[src/rtl/spi_slave_rx.sv]
// spi_slave_rx: SPI mode-0 slave receiver, inputs oversampled in sysClk domain.
// Optional MISO transmit path is compiled in when SPI_TX_EN is defined.
module spi_slave_rx #(
  parameter int SYNC_STAGES    = 2,
  parameter int TIMEOUT_CYCLES = 4096,
  parameter int TO_W           = 12
) (
  input  logic       sysClk,
  input  logic       sysRst_n,
  input  logic       spi_sck,
  input  logic       spi_cs_n,
  input  logic       spi_mosi,
  output logic       spi_miso,
  output logic [7:0] rx_byte,
  output logic       rx_valid,
  output logic       frame_start,
  output logic       frame_end,
  output logic       rx_abort,
  input  logic [7:0] tx_byte,
  input  logic       tx_load,
  output logic       tx_ready,
  output logic       tx_underrun
);

  typedef enum logic [1:0] {
    S_IDLE  = 2'd0,
    S_SHIFT = 2'd1,
    S_STALL = 2'd2
  } state_t;

  localparam logic [TO_W-1:0] TO_LAST = TO_W'(TIMEOUT_CYCLES - 1);

  logic [SYNC_STAGES-1:0] r_sck_sync;
  logic [SYNC_STAGES-1:0] r_cs_sync;
  logic [SYNC_STAGES-1:0] r_mosi_sync;
  logic                   r_sck_d;
  logic                   r_cs_d;

  logic w_sck_s, w_cs_s, w_mosi_s;
  logic w_sck_rise, w_sck_fall;
  logic w_cs_rise, w_cs_fall;

  // CS sync resets low so a CS already low at release never looks like a fall
  always_ff @(posedge sysClk or negedge sysRst_n) begin
    if (!sysRst_n) begin
      r_sck_sync  <= '0;
      r_cs_sync   <= '0;
      r_mosi_sync <= '0;
      r_sck_d     <= 1'b0;
      r_cs_d      <= 1'b0;
    end else begin
      r_sck_sync  <= {r_sck_sync[SYNC_STAGES-2:0], spi_sck};
      r_cs_sync   <= {r_cs_sync[SYNC_STAGES-2:0], spi_cs_n};
      r_mosi_sync <= {r_mosi_sync[SYNC_STAGES-2:0], spi_mosi};
      r_sck_d     <= w_sck_s;
      r_cs_d      <= w_cs_s;
    end
  end

  assign w_sck_s    = r_sck_sync[SYNC_STAGES-1];
  assign w_cs_s     = r_cs_sync[SYNC_STAGES-1];
  assign w_mosi_s   = r_mosi_sync[SYNC_STAGES-1];
  assign w_sck_rise = w_sck_s & ~r_sck_d;
  assign w_sck_fall = ~w_sck_s & r_sck_d;
  assign w_cs_rise  = w_cs_s & ~r_cs_d;
  assign w_cs_fall  = ~w_cs_s & r_cs_d;

  state_t          r_state, w_state_nx;
  logic [2:0]      r_bit_cnt, w_bit_nx;
  logic [TO_W-1:0] r_to_cnt, w_to_nx;
  logic [7:0]      r_rx_shift, w_shift_nx;
  logic [7:0]      r_rx_byte, w_byte_nx;
  logic            r_rx_valid, w_valid_nx;
  logic            r_frame_start, w_fs_nx;
  logic            r_frame_end, w_fe_nx;
  logic            r_rx_abort, w_abort_nx;
  logic            w_byte_done;
  logic            w_start;
  logic            w_timeout;

  assign w_start   = (r_state == S_IDLE) && w_cs_fall;
  assign w_timeout = !(w_sck_rise || w_sck_fall) && (r_to_cnt == TO_LAST);

  always_comb begin
    w_state_nx  = r_state;
    w_bit_nx    = r_bit_cnt;
    w_to_nx     = r_to_cnt;
    w_shift_nx  = r_rx_shift;
    w_byte_nx   = r_rx_byte;
    w_valid_nx  = 1'b0;
    w_fs_nx     = 1'b0;
    w_fe_nx     = 1'b0;
    w_abort_nx  = 1'b0;
    w_byte_done = 1'b0;
    unique case (r_state)
      S_IDLE: begin
        if (w_cs_fall) begin
          w_state_nx = S_SHIFT;
          w_fs_nx    = 1'b1;
          w_bit_nx   = 3'd0;
          w_to_nx    = '0;
        end
      end
      S_SHIFT: begin
        if (w_sck_rise) begin
          w_shift_nx = {r_rx_shift[6:0], w_mosi_s};
          w_bit_nx   = r_bit_cnt + 3'd1;
          if (r_bit_cnt == 3'd7) begin
            w_byte_nx   = {r_rx_shift[6:0], w_mosi_s};
            w_valid_nx  = 1'b1;
            w_byte_done = 1'b1;
          end
        end
        if (w_sck_rise || w_sck_fall) begin
          w_to_nx = '0;
        end else if (!w_timeout) begin
          w_to_nx = r_to_cnt + TO_W'(1);
        end
        // a byte completing on the same cycle as CS rise is still accepted
        if (w_cs_rise) begin
          w_state_nx = S_IDLE;
          w_fe_nx    = 1'b1;
          w_abort_nx = (w_bit_nx != 3'd0);
        end else if (w_timeout) begin
          w_state_nx = S_STALL;
          w_abort_nx = (r_bit_cnt != 3'd0);
        end
      end
      S_STALL: begin
        if (w_cs_rise) begin
          w_state_nx = S_IDLE;
          w_fe_nx    = 1'b1;
        end
      end
      default: w_state_nx = S_IDLE;
    endcase
  end

  always_ff @(posedge sysClk or negedge sysRst_n) begin
    if (!sysRst_n) begin
      r_state       <= S_IDLE;
      r_bit_cnt     <= 3'd0;
      r_to_cnt      <= '0;
      r_rx_shift    <= 8'h00;
      r_rx_byte     <= 8'h00;
      r_rx_valid    <= 1'b0;
      r_frame_start <= 1'b0;
      r_frame_end   <= 1'b0;
      r_rx_abort    <= 1'b0;
    end else begin
      r_state       <= w_state_nx;
      r_bit_cnt     <= w_bit_nx;
      r_to_cnt      <= w_to_nx;
      r_rx_shift    <= w_shift_nx;
      r_rx_byte     <= w_byte_nx;
      r_rx_valid    <= w_valid_nx;
      r_frame_start <= w_fs_nx;
      r_frame_end   <= w_fe_nx;
      r_rx_abort    <= w_abort_nx;
    end
  end

  assign rx_byte     = r_rx_byte;
  assign rx_valid    = r_rx_valid;
  assign frame_start = r_frame_start;
  assign frame_end   = r_frame_end;
  assign rx_abort    = r_rx_abort;

`ifdef SPI_TX_EN
  logic [7:0] r_tx_hold;
  logic [7:0] r_tx_shift;
  logic       r_tx_full;
  logic       r_tx_reload;
  logic       r_tx_under;
  logic       w_tx_take;

  // reload at frame start, and on the first SCK fall after a byte completes
  assign w_tx_take = w_start ||
    ((r_state == S_SHIFT) && r_tx_reload && w_sck_fall);

  always_ff @(posedge sysClk or negedge sysRst_n) begin
    if (!sysRst_n) begin
      r_tx_hold   <= 8'h00;
      r_tx_shift  <= 8'h00;
      r_tx_full   <= 1'b0;
      r_tx_reload <= 1'b0;
      r_tx_under  <= 1'b0;
    end else begin
      r_tx_under <= 1'b0;
      if (w_start) begin
        r_tx_reload <= 1'b0;
      end else if (w_byte_done) begin
        r_tx_reload <= 1'b1;
      end else if (w_tx_take) begin
        r_tx_reload <= 1'b0;
      end
      if (w_tx_take) begin
        if (r_tx_full) begin
          r_tx_shift <= r_tx_hold;
          r_tx_full  <= 1'b0;
        end else begin
          r_tx_shift <= 8'h00;
          r_tx_under <= 1'b1;
        end
      end else if ((r_state == S_SHIFT) && w_sck_fall) begin
        r_tx_shift <= {r_tx_shift[6:0], 1'b0};
      end
      if (tx_load && !r_tx_full) begin
        r_tx_hold <= tx_byte;
        r_tx_full <= 1'b1;
      end
    end
  end

  assign spi_miso    = (r_state == S_SHIFT) && r_tx_shift[7];
  assign tx_ready    = ~r_tx_full;
  assign tx_underrun = r_tx_under;
`else
  logic w_unused_tx;
  assign w_unused_tx = ^{tx_byte, tx_load, w_byte_done, w_start};
  assign spi_miso    = 1'b0;
  assign tx_ready    = 1'b0;
  assign tx_underrun = 1'b0;
`endif

endmodule

[config.mk]
export PLATFORM = asap7
export DESIGN_NAME = spi_slave_rx
export DESIGN_NICKNAME = d
export VERILOG_FILES = /design/src/rtl/spi_slave_rx.sv
export SDC_FILE = /design/constraint.sdc
export NUM_CORES = 1
export LEC_CHECK = 0
export ABC_AREA = 1
export ABC_CLOCK_PERIOD_IN_PS = 160
export BUFFER_PORTS_ARGS = -buffer_cell BUFx2_ASAP7_75t_R
export CORE_UTILIZATION = 50
export CORNER = BC
export DETAILED_ROUTE_END_ITERATION = 8
export PLACE_DENSITY = 0.76
export SYNTH_ARGS = -nofsm -noshare
export SYNTH_HDL_FRONTEND = slang
export SYNTH_SLANG_ARGS = --single-unit
[constraint.sdc]
# times in ps, capacitances in fF
create_clock -name sysClk -period 160 [get_ports sysClk]
set_input_delay 0 -clock sysClk [delete_from_list [all_inputs] [get_ports sysClk]]
set_output_delay 0 -clock sysClk [all_outputs]
set_load 2 [all_outputs]
==> impl_results.md <==
* # DRC at 0
* Antenna cells at 0
* GPL Wtd Cong at 0.512
* PD cells at 22200 mW/mm2
* Nature of the critical path endpoint: flop
* Req. time, crit path at 188 ps
* Final nets at 358
* WL M3 at 260 um
* Drt via density at 5.35
* Clock sink count at 44
* Mean Syn Cell Area at 0.148 um2
* Critical path type: flop to flop
* Crit-path most repeated cell: NAND2x2
* Max FO, Critical Path at 7
* Worst R2R Path Depth at 7
* Drt total wl at 512 um
* GRT overflow at 0
* Final setup viols at 19
* Distinct cells, synth at 25
* Port buffer count at 16
* Final Worst Setup Slack at -9.12 ps
* TritonCTS Buffers at 5
* Share of layout cells above drive strength 1 at 34.9%
* Most frequent cells in the layout: DFFASRHQNx1 (44), TIEHIx1 (44), BUFx3 (40)
* VDD IR max at 6.92 mV
* Hold_ws at 3.32 ps
* Antenna Nets Post-Route at 0
* CP Launch Type: flop
* First-pass GRT wire length at 870 um
* Post-synthesis cell count at 222
* DR iter-0 viols at 19
* Hold Crit Depth at 5
* DR vias at 2151
* TritonCTS clock tree: done
* Clk_skew at 4.31 ps
* DR WL M4 at 40 um
* Hold crit path type: input port to flop
* Core ar. at 63.0 um2
* HPWL after detailed placement at 348 um
* Crit path cell chain: NOR2x2 > NAND2x2 > INVx2 > NAND2x2 > NOR2x1 > BUFx3 > OA21x2
* Buf/Inv on CP at 2
* GRT Overall Usage at 6.68%
* Synthesized cell area at 32.8 um2
* Critical path depth at 7
* Total design power at 955 uW
* Most used DFF post-synth: DFFASRHQNx1
* Slowest stage cell, crit path: DFFASRHQNx1
* CP startpoint: r_sck_sync[1]
* Flops & latches, synth at 44
* Wire length per cell at 1.27 um
* Final hold violation count at 0
* Vias in the first global route at 2071
* Floorplan row count at 29
* First-pass DRT Iterations at 4
* Max_slew headroom at 63.9%
* Fill cells at 357
* Leak pwr at 22.5 nW
* Max Freq at 5910 MHz
* Starting density of the core at 52.0%
* Post-synthesis sequential area ratio at 50.9%
* Asr flop ratio synth at 100%
* Reg-to-reg endpoint: rx_byte[3]
* Period utilization at 106%
* # IOs at 29
* Critical path's top delay family: flip-flops
* R2R Setup Slk at -9 ps
* Failing checks: setup timing
* Area delta synth->final at 31.2%
* Worst endpoint data arrival time at 197 ps
* Worst setup path end: rx_byte[3]
* Register clock-pin slew on the reported worst setup and hold paths at 28 ps
* Yosys warns at 1
* Clock Latency Late Sink at 41 ps
* RSZ-0062 raised after global routing: yes
* Max-cap viol count at 0
* Tmin final at 169 ps
* Area of the die at 102 um2
* Die H at 10.1 um
* Reg2reg start: r_sck_sync[1]
* Chip width at 10.1 um
* Outcome: complete, but fails checks
* Wl on M2 at 195 um
* Actual slew at the worst max-slew pin at 115 ps
* H-Tree Depth at 2
* Largest stage delay, worst path at 57 ps
* Root buf cell: BUFx2
* Largest net degree at the start of global routing at 36
* Max-slew violation count at 0
* Max Root-Sink Buffers at 2
worst min path at each step:
stage          startpoint       endpoint  slack, ps
2_1_floorplan    sysRst_n      frame_end        -17
4_1_cts           spi_sck  r_sck_sync[0]          2
5_1_grt           spi_sck  r_sck_sync[0]        0.8
6_report          spi_sck  r_sck_sync[0]          3
3_3_place_gp     spi_cs_n   r_cs_sync[0]          1
3_5_place_dp     spi_cs_n   r_cs_sync[0]          1
through the flow:
step / setup WS, ps / std cells / setup TNS (ps) / instance area (um2) / utilization (%)
after floorplan: -20.9 / 267 / -295 / 34.7 / -
after global placement: -9.16 / 368 / -142 / 40.0 / 63.4
after detailed placement: -12.8 / 368 / -187 / 40.0 / 63.4
after CTS: -8.71 / 398 / -119 / 42.6 / 67.6
after global routing: -14.3 / 402 / -258 / 43.0 / 68.2
final: -9.12 / 402 / -125 / 43.0 / 68.2
layer usage:
| metal | share of wire, % | GRT usage (%) |
|---|---|---|
| M2 | 38 | 14.4 |
| M3 | 51 | 13.7 |
| M4 | 7.8 | 2.27 |
| M5 | 3.1 | 2.37 |
| M6 | 0 | 0 |
| M7 | 0 | 0 |
synth_stat cells, types with 2 or more instances:
library cell	count	share of area, %
AND2x2	2	0.53
AO21x1	8	2.1
AO32x1	3	1.1
AOI21x1	8	2.8
BUFx2	6	1.3
DFFASRHQNx1	44	51
INVx1	40	5.3
INVx2	4	0.71
NAND2x1	28	7.5
NAND2x2	4	1.8
NAND3x1	3	1.5
NOR2x1	21	5.6
NOR2x2	6	2.7
NOR3x1	2	0.98
OA21x2	10	3.1
OAI21x1	18	6.4
XOR2x2	7	3.4
worst register-to-register path, stage delays in order (launching register included):
cell	delay, ps
DFFASRHQNx1	57
NOR2x2	14
NAND2x2	8
INVx2	9
NAND2x2	10
NOR2x1	24
BUFx3	20
OA21x2	15
state kept, by name (all words and copies together) (netlist names):
name         cells
frame_end        1
frame_start      1
r_bit_cnt        3
r_cs_d           1
r_cs_sync        2
r_mosi_sync      2
r_rx_shift       7
r_sck_d          1
r_sck_sync       2
r_state          2
r_to_cnt        12
rx_abort         1
rx_byte          8
rx_valid         1
power breakdown:
group	switching [mW]	leakage (nW)	total [mW]	internal, mW
logic	0.167	17.3	0.311	0.144
registers	0.0553	4.67	0.421	0.366
clock network	0.134	0.511	0.224	0.0893
total	0.356	22.5	0.955	0.599
cell families (layout without fill, tap and decap cells):
logic type,count (synthesis),count (layout),share of synthesized area [%]
AND/OR/NAND/NOR,69,71,21.4
buffers and inverters,53,128,8.50
AO/OA/AOI/OAI,47,47,15.6
flip-flops,44,44,50.9
XOR/XNOR,7,7,3.43
other,2,47,0.267
final cells by class:
| cell class | instances | area (um2) | area share, % |
|---|---|---|---|
| repair inverters | 1 | 0.0583 | 0.136 |
| clock buffers | 6 | 0.598 | 1.39 |
| multi-input cells | 125 | 13.5 | 31.4 |
| clock inverters | 1 | 0.0875 | 0.203 |
| repair buffers | 75 | 6.20 | 14.4 |
| well taps | 58 | 1.69 | 3.93 |
| flip-flops and latches | 44 | 16.7 | 38.8 |
| inverters | 45 | 2.11 | 4.92 |
| tie cells | 47 | 2.06 | 4.78 |
what timing repair did:
| item | CTS | global route |
|---|---|---|
| resized for setup | 3 | 2 |
| hold endpoints to repair | 47 | 0 |
| cloned | 3 | 0 |
| setup endpoints to repair | 22 | 27 |
| setup buffers | 3 | 4 |
| hold buffers | 17 | 0 |
| pin swaps | 4 | 1 |
Note: power is estimated with default switching activity, not from simulation.
